The PDK used here is IHP SG13G2 with a modified .lib file: the timing, capacitance and power values were changed, while the .lef, .gds and wire RC files are unchanged. All results below are for the modified .lib, and differ from what the original PDK gives.

### config.mk
export PLATFORM = ihp-sg13g2
export DESIGN_NAME = mode_controller
export DESIGN_NICKNAME = d
export VERILOG_FILES = /design/src/rtl/mode_controller.sv
export SDC_FILE = /design/constraint.sdc
export NUM_CORES = 1
export LEC_CHECK = 0
export ABC_AREA = 1
export BUFFER_PORTS_ARGS = -buffer_cell sg13g2_buf_4
export CAP_MARGIN = 5
export CORE_ASPECT_RATIO = 1.75
export CORE_UTILIZATION = 39
export CTS_CLUSTER_SIZE = 5
export DETAILED_ROUTE_END_ITERATION = 12
export LIB_FILES = /design/modified/sg13g2_stdcell_typ_1p20V_25C.lib
export PLACE_DENSITY = 0.64
export SYNTH_ARGS = -nofsm -noshare
export SYNTH_HDL_FRONTEND = slang
export SYNTH_SLANG_ARGS = --single-unit
### constraint.sdc
create_clock -name clk -period 1.39 [get_ports clk]
set_input_delay 0.3475 -clock clk [delete_from_list [all_inputs] [get_ports clk]]
set_output_delay 0.3475 -clock clk [all_outputs]
set_load 0.02 [all_outputs]
### src/rtl/mode_controller.sv
// Turns three debounced active-low buttons and an auto-cycle switch into the
// registered 4-bit mode code (OFF, M1..M4) for the LED pattern selector.
module mode_controller #(
  parameter int DEBOUNCE_CYCLES = 1_000_000,
  parameter int AUTO_PERIOD     = 50_000_000
) (
  input  logic       clk,
  input  logic       rst_n,
  input  logic       key_next_n,
  input  logic       key_prev_n,
  input  logic       key_off_n,
  input  logic       auto_en,
  output logic [3:0] mode_select,
  output logic       mode_changed
);

  localparam int DW = $clog2(DEBOUNCE_CYCLES);
  localparam int TW = $clog2(AUTO_PERIOD);
  localparam logic [DW-1:0] DB_MAX = DW'(DEBOUNCE_CYCLES - 1);
  localparam logic [TW-1:0] AP_MAX = TW'(AUTO_PERIOD - 1);

  localparam int K_NEXT = 0;
  localparam int K_PREV = 1;
  localparam int K_OFF  = 2;

  typedef enum logic [3:0] {
    M_OFF = 4'b0000,
    M_1   = 4'b0001,
    M_2   = 4'b0010,
    M_3   = 4'b0011,
    M_4   = 4'b0100
  } mode_t;

  logic [2:0]    key_s1, key_s2;
  logic          auto_s1, auto_s2;
  logic [2:0]    key_db, key_db_d, key_evt;
  logic [DW-1:0] db_cnt [3];
  logic [TW-1:0] timer;
  mode_t         mode_q, mode_nxt;
  logic          tick, key_any, timer_clr;

  always_ff @(posedge clk or negedge rst_n) begin
    if (!rst_n) begin
      key_s1  <= '1;
      key_s2  <= '1;
      auto_s1 <= 1'b0;
      auto_s2 <= 1'b0;
    end else begin
      key_s1  <= {key_off_n, key_prev_n, key_next_n};
      key_s2  <= key_s1;
      auto_s1 <= auto_en;
      auto_s2 <= auto_s1;
    end
  end

  // A new level is accepted only after it has differed from the debounced
  // state for DEBOUNCE_CYCLES consecutive cycles; any return clears the count.
  always_ff @(posedge clk or negedge rst_n) begin
    if (!rst_n) begin
      key_db   <= '1;
      key_db_d <= '1;
      key_evt  <= '0;
      for (int i = 0; i < 3; i++) db_cnt[i] <= '0;
    end else begin
      for (int i = 0; i < 3; i++) begin
        if (key_s2[i] == key_db[i]) begin
          db_cnt[i] <= '0;
        end else if (db_cnt[i] == DB_MAX) begin
          key_db[i] <= key_s2[i];
          db_cnt[i] <= '0;
        end else begin
          db_cnt[i] <= db_cnt[i] + 1'b1;
        end
      end
      key_db_d <= key_db;
      key_evt  <= key_db_d & ~key_db;
    end
  end

  function automatic mode_t adv_next(input mode_t m);
    case (m)
      M_OFF:   return M_1;
      M_1:     return M_2;
      M_2:     return M_3;
      M_3:     return M_4;
      M_4:     return M_1;
      default: return M_OFF;
    endcase
  endfunction

  function automatic mode_t adv_prev(input mode_t m);
    case (m)
      M_OFF:   return M_4;
      M_4:     return M_3;
      M_3:     return M_2;
      M_2:     return M_1;
      M_1:     return M_4;
      default: return M_OFF;
    endcase
  endfunction

  always_comb begin
    mode_nxt = mode_q;
    key_any  = |key_evt;
    tick     = auto_s2 && (mode_q != M_OFF) && (timer == AP_MAX);
    if (!(mode_q inside {M_OFF, M_1, M_2, M_3, M_4}))
      mode_nxt = M_OFF;
    else if (key_evt[K_OFF])
      mode_nxt = M_OFF;
    else if (key_evt[K_NEXT] && key_evt[K_PREV])
      mode_nxt = mode_q;
    else if (key_evt[K_NEXT])
      mode_nxt = adv_next(mode_q);
    else if (key_evt[K_PREV])
      mode_nxt = adv_prev(mode_q);
    else if (tick)
      mode_nxt = adv_next(mode_q);
    // Key events win over a coincident tick because they are checked first.
    timer_clr = !auto_s2 || (mode_q == M_OFF) || key_any || tick
                || (mode_nxt != mode_q);
  end

  always_ff @(posedge clk or negedge rst_n) begin
    if (!rst_n) begin
      mode_q       <= M_OFF;
      mode_changed <= 1'b0;
      timer        <= '0;
    end else begin
      mode_q       <= mode_nxt;
      mode_changed <= (mode_nxt != mode_q);
      timer        <= timer_clr ? '0 : timer + 1'b1;
    end
  end

  assign mode_select = mode_q;

endmodule

### ihp-sg13g2_excerpts/config.mk
# From ihp-sg13g2/config.mk (excerpt)
# The design's config.mk overrides what is set with ?=.
export DONT_USE_CELLS += \
sg13g2_lgcp_1 \
sg13g2_sighold \
sg13g2_slgcp_1 \
sg13g2_dfrbp_2
export MIN_ROUTING_LAYER    ?= Metal2
export MAX_ROUTING_LAYER    ?= Metal5
### ihp-sg13g2_excerpts/tech.lef
# From ihp-sg13g2/lef/sg13g2_tech.lef (excerpt)
LAYER Metal1
  TYPE ROUTING ;
  DIRECTION HORIZONTAL ;
  PITCH 0.42 ;
  WIDTH 0.16 ;
END Metal1
LAYER Metal2
  TYPE ROUTING ;
  DIRECTION VERTICAL ;
  PITCH 0.48 ;
  WIDTH 0.20 ;
END Metal2
LAYER Metal3
  TYPE ROUTING ;
  DIRECTION HORIZONTAL ;
  PITCH 0.42 ;
  WIDTH 0.20 ;
END Metal3
LAYER Metal4
  TYPE ROUTING ;
  DIRECTION VERTICAL ;
  PITCH 0.48 ;
  WIDTH 0.20 ;
END Metal4
LAYER Metal5
  TYPE ROUTING ;
  DIRECTION HORIZONTAL ;
  PITCH 0.42 ;
  WIDTH 0.20 ;
END Metal5
# From ihp-sg13g2/lef/sg13g2_stdcell.lef (excerpt)
SITE CoreSite
  CLASS CORE ;
  SIZE 0.48 BY 3.78 ;
END CoreSite
### ihp-sg13g2_excerpts/setRC.tcl
# From ihp-sg13g2/setRC.tcl (excerpt)
# kohm/um and pF/um, for estimates until the routed wires are extracted.
set_layer_rc -layer Metal2 -resistance 2.53519E-03 -capacitance 1.69121E-04
set_layer_rc -layer Metal3 -resistance 1.54329E-03 -capacitance 1.82832E-04
set_layer_rc -layer Metal4 -resistance 6.31424E-04 -capacitance 1.66454E-04
set_layer_rc -layer Metal5 -resistance 6.84051E-04 -capacitance 8.57431E-05
set_wire_rc -signal -resistance 2.07259E-03 -capacitance 1.73072E-04
set_wire_rc -clock -resistance 2.48603E-03 -capacitance 1.44812E-04
### ihp-sg13g2_excerpts/modified/cells.lib
/* modified .lib (not the original values) */
/* An excerpt, not the whole library; the values are the modified ones that the flow read. It holds,
   for a selection of cell families, the type with the most instances after synthesis (run 1). It
   also covers part of the worst setup path after layout (run 1). Some of that path's arcs have
   their delay table, with only the index points near the path's slews and loads. Further tables are
   examples, with their first few index points only. Other cells, attributes and tables are omitted.
   */
/* /design/modified/sg13g2_stdcell_typ_1p20V_25C.lib (modified) */
library (sg13g2_stdcell_typ_1p20V_25C) {
  delay_model : table_lookup;
  capacitive_load_unit (1,pf);
  leakage_power_unit : "1pW";
  time_unit : "1ns";
  voltage_unit : "1V";
  nom_voltage : 1.2;
  power_lut_template (POWER_7x7ds1) {
    variable_1 : input_transition_time;
    variable_2 : total_output_net_capacitance;
  }
  lu_table_template (TIMING_DELAY_7x7ds1) {
    variable_1 : input_net_transition;
    variable_2 : total_output_net_capacitance;
  }
  power_lut_template (passive_POWER_7x1ds1) {
    variable_1 : input_transition_time;
  }
  cell (sg13g2_a21o_1) {
    area : 12.7008;
    cell_leakage_power : 129.803;
    pin (X) {
      direction : "output";
      function : "((A1*A2)+B1)";
      timing () {
        related_pin : "A1";
        timing_sense : positive_unate;
        timing_type : combinational;
        cell_rise (TIMING_DELAY_7x7ds1) {
          index_1 ("0.0186, 0.0966");
          index_2 ("0.001, 0.0234");
          values ( \
            "0.0726918, 0.136314", \
            "0.104979, 0.168713" \
          );
        }
      }
    }
    pin (A1) {
      direction : "input";
      capacitance : 0.00228277;
    }
    pin (A2) {
      direction : "input";
      capacitance : 0.00235817;
    }
    pin (B1) {
      direction : "input";
      capacitance : 0.00221057;
    }
  }
  cell (sg13g2_and3_1) {
    area : 12.7008;
    cell_leakage_power : 137.862;
    pin (X) {
      direction : "output";
      function : "(A*B*C)";
      timing () {
        related_pin : "A";
        timing_sense : positive_unate;
        timing_type : combinational;
        cell_rise (TIMING_DELAY_7x7ds1) {
          index_1 ("0.0186, 0.0966, 0.174");
          index_2 ("0.001, 0.0234");
          values ( \
            "0.0665263, 0.122476", \
            "0.090058, 0.146385", \
            "0.107188, 0.164651" \
          );
        }
      }
    }
    pin (A) {
      direction : "input";
      capacitance : 0.00192715;
    }
    pin (B) {
      direction : "input";
      capacitance : 0.00191095;
    }
    pin (C) {
      direction : "input";
      capacitance : 0.00191708;
    }
  }
  cell (sg13g2_buf_1) {
    area : 7.2576;
    cell_leakage_power : 114.73;
    pin (X) {
      direction : "output";
      function : "A";
      timing () {
        related_pin : "A";
        timing_sense : positive_unate;
        timing_type : combinational;
        cell_fall (TIMING_DELAY_7x7ds1) {
          index_1 ("0.0186, 0.0966");
          index_2 ("0.0234, 0.039");
          values ( \
            "0.0755237, 0.0999418", \
            "0.0994952, 0.123959" \
          );
        }
      }
    }
    pin (A) {
      direction : "input";
      capacitance : 0.00183335;
    }
  }
  cell (sg13g2_dfrbpq_1) {
    area : 48.9888;
    cell_leakage_power : 408.413;
    pin (Q) {
      direction : "output";
      function : "IQ";
      timing () {
        related_pin : "CLK";
        timing_sense : non_unate;
        timing_type : rising_edge;
        cell_rise (TIMING_DELAY_7x7ds1) {
          index_1 ("0.0186, 0.0966, 0.174");
          index_2 ("0.001, 0.0234, 0.039, 0.0648");
          values ( \
            "0.114108, 0.161736, 0.193357, 0.245822", \
            "0.141535, 0.189582, 0.221288, 0.273492", \
            "0.160273, 0.208232, 0.23993, 0.292126" \
          );
        }
      }
    }
    pin (CLK) {
      direction : "input";
      capacitance : 0.00232653;
      internal_power () {
        rise_power (passive_POWER_7x1ds1) {
          index_1 ("0.0186, 0.0966");
          values ( \
            "0.0220936, 0.021321" \
          );
        }
      }
    }
    pin (D) {
      direction : "input";
      capacitance : 0.00119248;
    }
    pin (RESET_B) {
      direction : "input";
      capacitance : 0.00427279;
    }
    ff (IQ,IQN) {
      clear : "RESET_B'";
      clocked_on : "CLK";
      next_state : "D";
    }
  }
  cell (sg13g2_inv_1) {
    area : 5.4432;
    cell_leakage_power : 56.0728;
    pin (Y) {
      direction : "output";
      function : "!(A)";
      timing () {
        related_pin : "A";
        timing_sense : negative_unate;
        timing_type : combinational;
        cell_rise (TIMING_DELAY_7x7ds1) {
          index_1 ("0.0186, 0.0966");
          index_2 ("0.001, 0.0234, 0.039");
          values ( \
            "0.0201534, 0.083199, 0.125574", \
            "0.0390367, 0.124831, 0.168895" \
          );
        }
        cell_fall (TIMING_DELAY_7x7ds1) {
          index_1 ("0.0186, 0.0966, 0.174");
          index_2 ("0.001, 0.0234, 0.039");
          values ( \
            "0.0194861, 0.0707052, 0.104476", \
            "0.0388905, 0.115493, 0.152372", \
            "0.0493987, 0.148857, 0.192249" \
          );
        }
      }
      internal_power () {
        related_pin : "A";
        rise_power (POWER_7x7ds1) {
          index_1 ("0.0186, 0.0966");
          index_2 ("0.001, 0.0234");
          values ( \
            "0.00221682, 0.00285069", \
            "0.00221616, 0.00249784" \
          );
        }
      }
    }
    pin (A) {
      direction : "input";
      capacitance : 0.00235131;
    }
  }
  cell (sg13g2_mux2_1) {
    area : 18.144;
    cell_leakage_power : 155.194;
    pin (X) {
      direction : "output";
      function : "(!S*A0)+(S*A1)";
      timing () {
        related_pin : "A0";
        timing_sense : positive_unate;
        timing_type : combinational;
        cell_rise (TIMING_DELAY_7x7ds1) {
          index_1 ("0.0186, 0.0966, 0.174");
          index_2 ("0.001, 0.0234");
          values ( \
            "0.0925374, 0.175255", \
            "0.134134, 0.217242", \
            "0.162441, 0.246594" \
          );
        }
      }
    }
    pin (A0) {
      direction : "input";
      capacitance : 0.00219663;
    }
    pin (A1) {
      direction : "input";
      capacitance : 0.00227884;
    }
    pin (S) {
      direction : "input";
      capacitance : 0.00398974;
    }
  }
  cell (sg13g2_nand2_1) {
    area : 7.2576;
    pin (Y) {
      direction : "output";
      function : "!(A*B)";
      timing () {
        related_pin : "B";
        timing_sense : negative_unate;
        timing_type : combinational;
        cell_fall (TIMING_DELAY_7x7ds1) {
          index_1 ("0.0186, 0.0966");
          index_2 ("0.001, 0.0234, 0.039");
          values ( \
            "0.0220884, 0.0807503, 0.120871", \
            "0.0376075, 0.103988, 0.144603" \
          );
        }
      }
    }
    pin (A) {
      direction : "input";
      capacitance : 0.00236646;
    }
    pin (B) {
      direction : "input";
      capacitance : 0.00244206;
    }
  }
  cell (sg13g2_nand3_1) {
    area : 9.072;
    cell_leakage_power : 108.109;
    pin (Y) {
      direction : "output";
      function : "!(A*B*C)";
      internal_power () {
        related_pin : "C";
        rise_power (POWER_7x7ds1) {
          index_1 ("0.0186, 0.0966");
          index_2 ("0.001, 0.0234");
          values ( \
            "0.00281733, 0.00283161", \
            "0.002563, 0.00270379" \
          );
        }
      }
    }
    pin (A) {
      direction : "input";
      capacitance : 0.00236141;
    }
    pin (B) {
      direction : "input";
      capacitance : 0.00246778;
    }
    pin (C) {
      direction : "input";
      capacitance : 0.00244292;
    }
  }
  cell (sg13g2_nor2_1) {
    area : 7.2576;
    cell_leakage_power : 85.4112;
    pin (Y) {
      direction : "output";
      function : "!(A+B)";
      timing () {
        related_pin : "B";
        timing_sense : negative_unate;
        timing_type : combinational;
        cell_rise (TIMING_DELAY_7x7ds1) {
          index_1 ("0.0186, 0.0966");
          index_2 ("0.001, 0.0234, 0.039");
          values ( \
            "0.0404058, 0.191388, 0.294094", \
            "0.0664829, 0.231634, 0.334454" \
          );
        }
      }
    }
    pin (A) {
      direction : "input";
      capacitance : 0.00228051;
    }
    pin (B) {
      direction : "input";
      capacitance : 0.00218929;
    }
  }
  cell (sg13g2_o21ai_1) {
    area : 9.072;
    cell_leakage_power : 106.378;
    pin (Y) {
      direction : "output";
      function : "!((A1+A2)*B1)";
      timing () {
        related_pin : "A1";
        timing_sense : negative_unate;
        timing_type : combinational;
        cell_rise (TIMING_DELAY_7x7ds1) {
          index_1 ("0.0186, 0.0966");
          index_2 ("0.001, 0.0234");
          values ( \
            "0.0447838, 0.14983", \
            "0.0638834, 0.171541" \
          );
        }
      }
    }
    pin (A1) {
      direction : "input";
      capacitance : 0.00276467;
    }
    pin (A2) {
      direction : "input";
      capacitance : 0.00273929;
    }
    pin (B1) {
      direction : "input";
      capacitance : 0.0026319;
    }
  }
  cell (sg13g2_tielo) {
    area : 7.2576;
    cell_leakage_power : 39.3366;
    pin (L_LO) {
      direction : "output";
      function : "0";
    }
  }
  cell (sg13g2_xor2_1) {
    area : 14.5152;
    cell_leakage_power : 192.21;
    pin (X) {
      direction : "output";
      function : "(A^B)";
      timing () {
        related_pin : "A";
        timing_sense : non_unate;
        timing_type : combinational;
        cell_rise (TIMING_DELAY_7x7ds1) {
          index_1 ("0.0186, 0.0966");
          index_2 ("0.001, 0.0234, 0.039");
          values ( \
            "0.0657733, 0.213547, 0.314757", \
            "0.0978204, 0.250619, 0.352158" \
          );
        }
      }
    }
    pin (A) {
      direction : "input";
      capacitance : 0.00442386;
    }
    pin (B) {
      direction : "input";
      capacitance : 0.00395442;
    }
  }
}
(results with the modified .lib)
# Use of the excerpt's cells after synthesis (run 1)
[synth_cell_usage]
columns = ["lib_cell", "n", "total_area_um2"]
rows = [
  ["inv_1", 132, 718.5],
  ["dfrbpq_1", 107, 5241.8],
  ["nand3_1", 98, 889.1],
  ["nand2_1", 94, 682.2],
  ["nor2_1", 31, 225.0],
  ["xor2_1", 15, 217.7],
  ["o21ai_1", 9, 81.6],
  ["buf_1", 9, 65.3],
  ["mux2_1", 3, 54.4],
  ["a21o_1", 3, 38.1],
  ["and3_1", 1, 12.7],
  ["tielo", 1, 7.3],
  ["types not in the excerpt (14)", 148, 1466.0],
  ["total", 651, 9699.8],
]

# Worst setup path after layout (run 1), arc by arc
# Extracted parasitics: loads include the wires, and delays are computed at the effective capacitance, not at the whole load.
[layout_path_start]
path_type = "flip-flop to flip-flop"
launch_clock_arrival_ns = 0.1783
[layout_path_arcs]
columns = ["lib_cell", "arc", "edges", "wire_delay_in_ns", "input_slew_ns", "fanout", "output_load_pF", "arc_delay_ns"]
rows = [
  ["dfrbpq_1", "CLK to Q", "rise to rise", 0.0000, 0.0172, 8, 0.0326, 0.1797],
  ["inv_1", "A to Y", "rise to fall", 0.0001, 0.1003, 4, 0.0182, 0.0988],
  ["nand3_1", "B to Y", "fall to rise", 0.0002, 0.0779, 1, 0.0036, 0.0372],
  ["nand2_1", "A to Y", "rise to fall", 0.0000, 0.0268, 2, 0.0118, 0.0496],
  ["nor2_1", "B to Y", "fall to rise", 0.0001, 0.0485, 1, 0.0033, 0.0667],
  ["nand3_1", "A to Y", "rise to fall", 0.0000, 0.0583, 1, 0.0045, 0.0496],
  ["inv_1", "A to Y", "fall to rise", 0.0000, 0.0414, 4, 0.0131, 0.0632],
  ["nand2_1", "A to Y", "rise to fall", 0.0002, 0.0617, 4, 0.0140, 0.0650],
  ["nand2_1", "A to Y", "fall to rise", 0.0001, 0.0594, 1, 0.0032, 0.0259],
  ["nand3_1", "A to Y", "rise to fall", 0.0000, 0.0235, 1, 0.0029, 0.0361],
  ["nand2_1", "A to Y", "fall to rise", 0.0000, 0.0343, 1, 0.0030, 0.0208],
  ["nand2_1", "A to Y", "rise to fall", 0.0000, 0.0165, 2, 0.0070, 0.0344],
  ["nand3_1", "A to Y", "fall to rise", 0.0001, 0.0320, 1, 0.0037, 0.0237],
  ["nand2_1", "B to Y", "rise to fall", 0.0000, 0.0283, 1, 0.0041, 0.0324],
  ["inv_1", "A to Y", "fall to rise", 0.0000, 0.0224, 2, 0.0079, 0.0410],
  ["nand4_1", "C to Y", "rise to fall", 0.0000, 0.0386, 1, 0.0028, 0.0631],
  ["buf_2", "A to X", "fall to fall", 0.0000, 0.0442, 7, 0.0235, 0.0722],
  ["buf_1", "A to X", "fall to fall", 0.0002, 0.0338, 8, 0.0264, 0.0846],
  ["nor2_1", "B to Y", "fall to rise", 0.0004, 0.0615, 1, 0.0044, 0.0791],
]
[layout_capture]
arrival_ns = 1.3030
t_required_ns = 1.4754
path_slack_ns = 0.1724

(results with the modified .lib)
==> results.md, run 1 <==
* Cell row count at 54
* Total routed wirelength at 13600 um
* Hold_buf cts at 0
* Via/cell ratio at 5.85
* Root buffer cell: buf_8
* Internal power at 11.9 mW
* Clk_skew at 0.00618 ns
* Num CTS Buffers at 17
* Violated checks: fanout limit
* Clock Tree Buf Depth at 2
* Chip width at 154 um
* Power per cell area at 1190 nW/um^2
* Clk network pwr share at 33.0%
* First-pass GRT wire length at 23300 um
* Most frequent cell after synthesis: inv_1
* Arrival time worst endpoint at 1.30 ns
* Final Hold Fails at 0
* Syn nets at 657
* Gr ovfl total at 0
* Comb power frac at 0.9%
* Worst slack, placed at 0.0837 ns
* Slew @ Worst Pin at 0.291 ns
* Pins over their fanout limit at 1
* P&R area growth vs syn at 10.3%
* Period utilization at 87.6%
* Distinct cells, synth at 26
* Fmax at 821 MHz
* Commonest cells in the netlist: 132 x inv_1, 107 x dfrbpq_1, 98 x nand3_1
* CTS HTree Levels at 4
* Buffers added on ports at 9
* Total negative slack at 0 ns
* Tapcell Cnt at 0
* CP required at 1.48 ns
* Flop pwr share at 66.1%
* Sw Ratio at 6.41%
* Sw Pwr at 816 uW
* Placed insts at 672
* Slew Viols, Final at 0
* Clk pin slew, worst setup/hold paths at 0.02 ns
* Pin count of the biggest net entering global routing at 17
* Post-CTS Setup Repair Bufs at 0
* Fraction of layout cells with a size suffix above 1 at 8.90%
* WL Metal3 at 4780 um
* Critical path launch point type: register
* IO Pins at 11
* Diode count at 0
* Number of global-route vias before repair at 4000
* Post-route cell area at 10700 sq um
* Status: complete, but fails checks
* Initial DRC Count at 255
* Worst-path fanout max at 8
* Post_cts resized at 0
* Slew HR at 88.4%
* Placed inst area at 9900 sq um
* Synthesized area per cell at 14.9 sq um
* Final worst slack at 0.172 ns
* Total number of vias at 4078
* Cells after Synth at 651
* Synth top area cells: dfrbpq_1 54%, nand3_1 9.2%, inv_1 7.4%, nand2_1 7.0%, nand2b_1 4.8%
* 1st-pass router iterations at 4
* CP endpoint kind: register
* Fin nets at 700
* Gp weighted congestion at 0.475
* Final Util at 44.2%
* Post-detailed-placement half-perimeter wirelength at 10600 um
* HP Class: reg2reg
* Cell Count, Final, Fillers Out at 697
* Tot Pwr at 12.7 mW
* Fin crit period at 1.22 ns
* Starting Density at 40.1%
* Min Hold Slack at 0.140 ns
* Mapped cell area at 9700 sq um
* DRC Markers at 0
* Seq/Total Area, Yosys at 54.0%
* Pleak at 650 nW
* Synth Warn # at 1
* Main synth FF type: dfrbpq_1
* Initial antenna violation count at 0
* # clock sinks at 107
* Die Height at 244 um
* Drt wl/cell at 19.5 um
* Worst-Skew Late Latency at 0.18 ns
* Final setup viols at 0
* Top Metal Used: Metal5
* Crit Path Class: reg2reg
* Core box area at 24200 sq um
* Tot GR Track Use at 5.26%
* Synth area leader: dfrbpq_1
* Antenna Nets Post-Route at 0
* Metal4 wire length at 629 um
* Register bit total from synthesis at 107
* Max-capacitance violation count at 0
* DRT Metal2 WL at 8190 um
* Top cell type's share of synthesized area at 54.0%
* Die area at 37600 sq um
* VDD IR max at 10.3 mV
* RSZ-0062 raised after global routing: false
* CTS tree: done
==> area by class of cell <==
type	instances	area, sq um
multi-input cells	368	3370
clock buffers	17	749
tie cells	1	7.26
inverters	159	940
fillers	1456	13500
clock inverters	5	27.2
repair buffers	40	361
flip-flops and latches	107	5240
==> logic make-up after synthesis <==
group	count (synthesis)	share of synthesized area [%]
flip-flops	107	54.0
AND/OR/NAND/NOR	332	29.9
multiplexers	3	0.561
AO/OA/AOI/OAI	13	1.33
other	1	0.0748
buffers and inverters	175	11.1
XOR/XNOR	20	2.99
==> sequential cells by signal (all words and copies together) (netlist names) <==
name	cells
key_db_d	3
key_evt	3
timer	26
key_db	3
db_cnt	60
key_s1	3
mode_select	3
key_s2	3
mode_changed	1
auto_s2	1
auto_s1	1
==> cell usage in the layout (no fill, tap or decap), drive strengths merged, types with 5 or more instances in the layout <==
| cell type | instances |
|---|---|
| nand2b | 55 |
| nand3 | 98 |
| nand4 | 35 |
| nand2 | 96 |
| xor2 | 15 |
| xnor2 | 5 |
| nor2 | 31 |
| buf | 57 |
| o21ai | 9 |
| dfrbpq | 107 |
| inv | 164 |
| nor4 | 7 |
==> layer usage <==
metal | global-route usage [%] | vias to the layer above
Metal2 | 15.2 | 1770
Metal1 | - | 2202
Metal5 | 0 | -
Metal4 | 0.268 | 2
Metal3 | 6.63 | 104
==> worst paths after layout <==
kind	start	to	slack, ns	depth (start not counted)
max	mode_select[0]$_DFF_PN0_	timer[3]$_DFF_PN0_	0.17	18
min	key_s1[0]$_DFF_PN1_	key_s2[0]$_DFF_PN1_	0.14	0
max reg2reg	mode_select[0]$_DFF_PN0_	timer[3]$_DFF_PN0_	0.17	18
min reg2reg	key_s1[0]$_DFF_PN1_	key_s2[0]$_DFF_PN1_	0.14	0
max in group asynchronous	rst_n	db_cnt[12]$_DFF_PN0_	0.69	4
min in group asynchronous	rst_n	db_cnt[42]$_DFF_PN0_	0.32	1
==> worst max-delay path: stages, from the launching register on <==
cell	delay, ns
dfrbpq_1	0.18
inv_1	0.10
nand3_1	0.04
nand2_1	0.05
nor2_1	0.07
nand3_1	0.05
inv_1	0.06
nand2_1	0.06
nand2_1	0.03
nand3_1	0.04
nand2_1	0.02
nand2_1	0.03
nand3_1	0.02
nand2_1	0.03
inv_1	0.04
nand4_1	0.06
buf_2	0.07
buf_1	0.08
nor2_1	0.08
==> power by group through the flow <==
stage                     Clock (mW)  Combinational (mW)  Sequential (mW)
after floorplan                    0              0.0400             8.46
after global placement             0               0.117             8.46
after detailed placement           0               0.121             8.46
after CTS                       4.27               0.121             8.41
after global routing            4.37               0.132             8.41
final                           4.21               0.117             8.42
Note: power is estimated with default switching activity, not from simulation.
==> inputs of run 2 (changes only) <==
--- a/config.mk
+++ b/config.mk
@@ -9,6 +9,7 @@
 export BUFFER_PORTS_ARGS = -buffer_cell sg13g2_buf_4
 export CAP_MARGIN = 5
 export CORE_ASPECT_RATIO = 1.75
+export CORE_MARGIN = 22
 export CORE_UTILIZATION = 39
 export CTS_CLUSTER_SIZE = 5
 export DETAILED_ROUTE_END_ITERATION = 12
==> constraint.sdc (replaced) <==
create_clock -name clk -period 1.25 [get_ports clk]
set_input_delay 0.3125 -clock clk [delete_from_list [all_inputs] [get_ports clk]]
set_output_delay 0.3125 -clock clk [all_outputs]
set_load 0.02 [all_outputs]
(results with the modified .lib)
==> results.md, run 2 (synthesis results as in run 1) <==
* CP required at 1.35 ns
* Final Hold Fails at 0
* Tapcell Cnt at 0
* IO Pins at 11
* Pin count of the biggest net entering global routing at 17
* Number of global-route vias before repair at 3906
* Clock Tree Buf Depth at 2
* Clk_skew at 0.00838 ns
* Buffers added on ports at 9
* Num CTS Buffers at 17
* Diode count at 0
* Slew Viols, Final at 0
* Slew HR at 92.3%
* Die area at 41200 sq um
* Final Util at 44.7%
* Fraction of layout cells with a size suffix above 1 at 10.7%
* HP Class: reg2reg
* Drt wl/cell at 19.3 um
* Initial antenna violation count at 0
* Slowest cell on crit path: dfrbpq_1
* Period utilization at 97.7%
* Max-capacitance violation count at 0
* Top Registers: db_cnt (60), timer (26)
* First-pass GRT wire length at 22900 um
* Initial DRC Count at 241
* Fmax at 819 MHz
* Critical path launch point type: register
* Cell row count at 55
* Chip width at 163 um
* Crit-path cells: nand3_1 > inv_2 > nand2_2 > inv_4 > nand3_1 > buf_2 > buf_1 > buf_1 > buf_1 > buf_1 > buf_1 > buf_1 > buf_1 > buf_1 > buf_1 > buf_1 > buf_1 > buf_1 > buf_1 > buf_1 > buf_1 > buf_1 > nand3_1 > inv_1
* Die Height at 253 um
* Violated checks: fanout limit
* VDD IR max at 17.0 mV
* # clock sinks at 107
* Total routed wirelength at 14300 um
* Fin nets at 742
* Fin crit period at 1.22 ns
* Tot Pwr at 14.2 mW
* Crit Path Class: reg2reg
* Most frequent cells in the layout: 134 x inv_1, 106 x dfrbpq_1, 98 x nand3_1
* Hold_buf cts at 0
* 1st-pass router iterations at 7
* Starting Density at 39.2%
* Status: complete, but fails checks
* Pins over their fanout limit at 1
* P&R area growth vs syn at 14.1%
* Tot GR Track Use at 4.70%
* Pleak at 659 nW
* CTS tree: done
* Arrival time worst endpoint at 1.32 ns
* Gp weighted congestion at 0.467
* Root buffer cell: buf_8
* Final setup viols at 0
* DRC Markers at 0
* Core box area at 24700 sq um
* CTS HTree Levels at 4
* Crit path top cell by count: buf_1
* Clk pin slew, worst setup/hold paths at 0.02 ns
* CP endpoint kind: register
* Gr ovfl total at 0
* Antenna Nets Post-Route at 0
* Reg with most FFs: db_cnt
* Total number of vias at 4199
* Largest register FFs at 60
* Via/cell ratio at 5.68
* Commonest non-fill, non-tap cell in the layout: inv_1
* Crit path largest cell delay at 0.13 ns
* Crit-path leading delay family: buffers and inverters
* Power per cell area at 1280 nW/um^2
* Post-detailed-placement half-perimeter wirelength at 10500 um
* Worst-path fanout max at 3
* Bufs and invs on worst path at 20
* Slew @ Worst Pin at 0.192 ns
* Worst-Skew Late Latency at 0.18 ns
* Number of fill cells at 1493
## run 2: per-layer routing
| metal | share of wire, % | wire (um) | GRT usage, % | up-vias |
|---|---|---|---|---|
| Metal1 | - | - | - | 2284 |
| Metal5 | 0.084 | 12 | 0 | - |
| Metal3 | 34 | 4880 | 5.93 | 122 |
| Metal2 | 61 | 8680 | 13.5 | 1788 |
| Metal4 | 5.1 | 723 | 0.195 | 5 |
## run 2: area by class of cell
class | count | area (sq um) | area share, %
tie cells | 1 | 7.26 | 0.0656
multi-input cells | 368 | 3400 | 30.8
flip-flops and latches | 107 | 5240 | 47.4
clock inverters | 5 | 27.2 | 0.246
clock buffers | 17 | 749 | 6.77
repair buffers | 82 | 686 | 6.20
inverters | 159 | 949 | 8.58
## run 2: power breakdown
part / switching [mW] / total, mW / internal [mW]
sequential: 0.00959 / 9.36 / 9.35
combinational: 0.0699 / 0.131 / 0.0614
clock: 0.826 / 4.68 / 3.85
## run 2: per-stage QoR
step           hold slack (ns)  std cells  TNS [ns]  area (sq um)  setup slack [ns]
5_1_grt                  0.139        739    -0.209         11100           -0.0309
3_3_place_gp             0.134        680         0          9950            0.0998
3_5_place_dp             0.133        680         0          9950            0.0343
2_1_floorplan            0.133        651         0          9700             0.241
4_1_cts                  0.137        702         0         10700            0.0392
6_report                 0.137        739         0         11100            0.0283
## run 2: timing repair
item	CTS	global route
endpoints found under the setup margin	0	38
setup buffers	0	37
gates resized for setup	0	18
hold endpoints to repair	0	0
## run 2: path summary, 6_finish.rpt
path                                      start  depth (start not counted)  slack (ns)                   end
max reg2reg                db_cnt[20]$_DFF_PN0_                         24        0.03  db_cnt[25]$_DFF_PN0_
max in group asynchronous                 rst_n                          3        0.65    timer[0]$_DFF_PN0_
max                        db_cnt[20]$_DFF_PN0_                         24        0.03  db_cnt[25]$_DFF_PN0_
min                         key_s1[1]$_DFF_PN1_                          0        0.14   key_s2[1]$_DFF_PN1_
min reg2reg                 key_s1[1]$_DFF_PN1_                          0        0.14   key_s2[1]$_DFF_PN1_
min in group asynchronous                 rst_n                          1        0.28  db_cnt[57]$_DFF_PN0_
==> inputs of run 3 (changes only) <==
--- a/config.mk
+++ b/config.mk
@@ -8,13 +8,15 @@
 export ABC_AREA = 1
 export BUFFER_PORTS_ARGS = -buffer_cell sg13g2_buf_4
 export CAP_MARGIN = 5
+export CELL_PAD_IN_SITES_DETAIL_PLACEMENT = 0
+export CELL_PAD_IN_SITES_GLOBAL_PLACEMENT = 1
 export CORE_ASPECT_RATIO = 1.75
 export CORE_MARGIN = 22
 export CORE_UTILIZATION = 39
-export CTS_CLUSTER_SIZE = 5
+export CTS_CLUSTER_SIZE = 8
 export DETAILED_ROUTE_END_ITERATION = 12
 export LIB_FILES = /design/modified/sg13g2_stdcell_typ_1p20V_25C.lib
-export PLACE_DENSITY = 0.64
+export PLACE_DENSITY = 0.75
 export SYNTH_ARGS = -nofsm -noshare
 export SYNTH_HDL_FRONTEND = slang
 export SYNTH_SLANG_ARGS = --single-unit
(results with the modified .lib)
==> results.md, run 3 (synthesis results as in run 1) <==
* Initial antenna violation count at 0
* Metal4 wire length at 365 um
* Critical path launch point type: register
* Post-route cell area at 10900 sq um
* Internal power at 13.3 mW
* HP Class: reg2reg
* Fraction of layout cells with a size suffix above 1 at 9.81%
* Fmax at 863 MHz
* Post-detailed-placement half-perimeter wirelength at 10200 um
* Final setup viols at 0
* Diode count at 0
* Cell Count, Final, Fillers Out at 724
* # clock sinks at 107
* Chip width at 163 um
* Sw Ratio at 6.40%
* Arrival time worst endpoint at 1.26 ns
* Gr ovfl total at 0
* Fin nets at 727
* Violated checks: fanout limit
* Root buffer cell: buf_8
* Status: complete, but fails checks
* Initial DRC Count at 201
* DRT Metal2 WL at 8310 um
* Number of fill cells at 1514
* Gp weighted congestion at 0.467
* CP required at 1.35 ns
* First-pass GRT wire length at 23000 um
* Commonest non-fill, non-tap cell in the layout: inv_1
* Clk network pwr share at 33.0%
* Reg with most FFs: db_cnt
* Via/cell ratio at 5.61
* CTS HTree Levels at 4
* CTS tree: done
* Crit Path Class: reg2reg
* Reg area at 5240 sq um
* DRC Markers at 0
* Top Registers: db_cnt (60), timer (26)
* Clock Tree Buf Depth at 2
* Tapcell Cnt at 0
* Flop pwr share at 66.1%
* Tot GR Track Use at 4.69%
* Period utilization at 92.7%
* Antenna Nets Post-Route at 0
* Worst hold stages at 0
* Num CTS Buffers at 17
* VDD IR max at 25.2 mV
* Reg-to-Reg End: db_cnt[38]$_DFF_PN0_
* WL Metal3 at 5000 um
* CP endpoint kind: register
* Hold_buf cts at 0
* Core box area at 24700 sq um
* Worst-Skew Late Latency at 0.18 ns
* Most frequent cells in the layout: 134 x inv_1, 107 x dfrbpq_1, 98 x nand3_1
* Sw Pwr at 907 uW
* Drt wl/cell at 18.9 um
* Area occupied by multi-input gates at 3390 sq um
* Power per cell area at 1300 nW/um^2
* Fin crit period at 1.16 ns
* Die area at 41200 sq um
* Pleak at 662 nW
* Top Metal Used: Metal4
* IO Pins at 11
* Pins over their fanout limit at 1
* Total number of vias at 4063
* Slew Viols, Final at 0
* P&R area growth vs syn at 12.7%
* Min-delay src: key_s1[0]$_DFF_PN1_
* Placed inst area at 9970 sq um
* Reg-to-reg critical path startpoint: db_cnt[20]$_DFF_PN0_
* Cell row count at 55
* Clk pin slew, worst setup/hold paths at 0.02 ns
* Reg2reg setup slack at 0.09 ns
* Buffers added on ports at 9
* Number of global-route vias before repair at 3973
* Clk_skew at 0.00553 ns
* Largest register FFs at 60
* Slew HR at 88.9%
* Pin count of the biggest net entering global routing at 17
* Placed insts at 682
* 1st-pass router iterations at 4
* Starting Density at 39.2%
* Worst-path fanout max at 5
* Final Hold Fails at 0
* Min Hold Slack at 0.137 ns
* Hold Path End: key_s2[0]$_DFF_PN1_
* Max-capacitance violation count at 0
* Total routed wirelength at 13700 um
* Slew @ Worst Pin at 0.278 ns
* Die Height at 253 um
* Reg2Reg Depth at 16
* Tot Pwr at 14.2 mW
* Comb power frac at 0.9%
## run 3: cell types whose count changed in the layout (fill, tap and decap cells not counted)
cell,change
nor3_1,+1
dfrbpq_1,+1
buf_4,-1
nor2_1,+2
nor2_2,-2
nor3_2,-1
buf_1,-11
dfrbpq_2,-1
buf_2,-3
## run 3: layout make-up
cell class	count	area share, %
Tie cell	1	0.0664
Timing Repair Buffer	67	5.16
Inverter	159	8.68
Clock inverter	5	0.249
Multi-Input combinational cell	368	31.0
Sequential cell	107	48.0
Clock buffer	17	6.86
## run 3: stage by stage
stage | TNS, ns | setup WS [ns] | utilization [%]
5_1_grt | -0.0102 | -0.00822 | 44.2
4_1_cts | 0 | 0.0227 | 43.4
3_3_place_gp | 0 | 0.0649 | 40.3
2_1_floorplan | 0 | 0.241 | -
6_report | 0 | 0.0918 | 44.2
3_5_place_dp | 0 | 0.00620 | 40.3
## run 3: critical path, stage by stage, from the launching register on
cell      delay [ns]
dfrbpq_1        0.13
nand3_1         0.08
inv_2           0.04
nand2_2         0.04
inv_4           0.02
nand3_1         0.09
inv_4           0.04
nand4_1         0.09
inv_2           0.05
nand4_1         0.10
inv_2           0.05
nand4_1         0.11
inv_4           0.05
nand4_1         0.07
buf_1           0.06
nand3_1         0.03
inv_2           0.02
## run 3: how the worst max path moves through the flow
stage,startpoint,endpoint,slack (ns),depth (start not counted)
3_3_place_gp,timer[0]$_DFF_PN0_,timer[0]$_DFF_PN0_,0.06,18
4_1_cts,timer[0]$_DFF_PN0_,timer[1]$_DFF_PN0_,0.02,18
6_report,db_cnt[20]$_DFF_PN0_,db_cnt[38]$_DFF_PN0_,0.09,16
2_1_floorplan,db_cnt[40]$_DFF_PN0_,db_cnt[57]$_DFF_PN0_,0.24,16
5_1_grt,db_cnt[40]$_DFF_PN0_,db_cnt[57]$_DFF_PN0_,-0.008,16
3_5_place_dp,timer[0]$_DFF_PN0_,timer[1]$_DFF_PN0_,0.006,18
## run 3: what timing repair did
action	CTS	global route
setup buffers	0	20
gates cloned	0	0
pin swaps	0	3
setup endpoints to repair	1	36
resized for setup	1	13
## run 3: power groups by stage
stage	logic, mW	clock network [mW]	registers (mW)
finish	0.128	4.68	9.36
global route	0.144	4.86	9.35
CTS	0.132	4.75	9.36
detailed placement	0.131	0	9.41
global placement	0.130	0	9.41
floorplan	0.0445	0	9.41
## run 3: layer usage
layer	vias up	track usage, %
Metal3	69	6.33
Metal2	1741	13.2
Metal1	2253	-
Metal5	-	0
Metal4	0	0
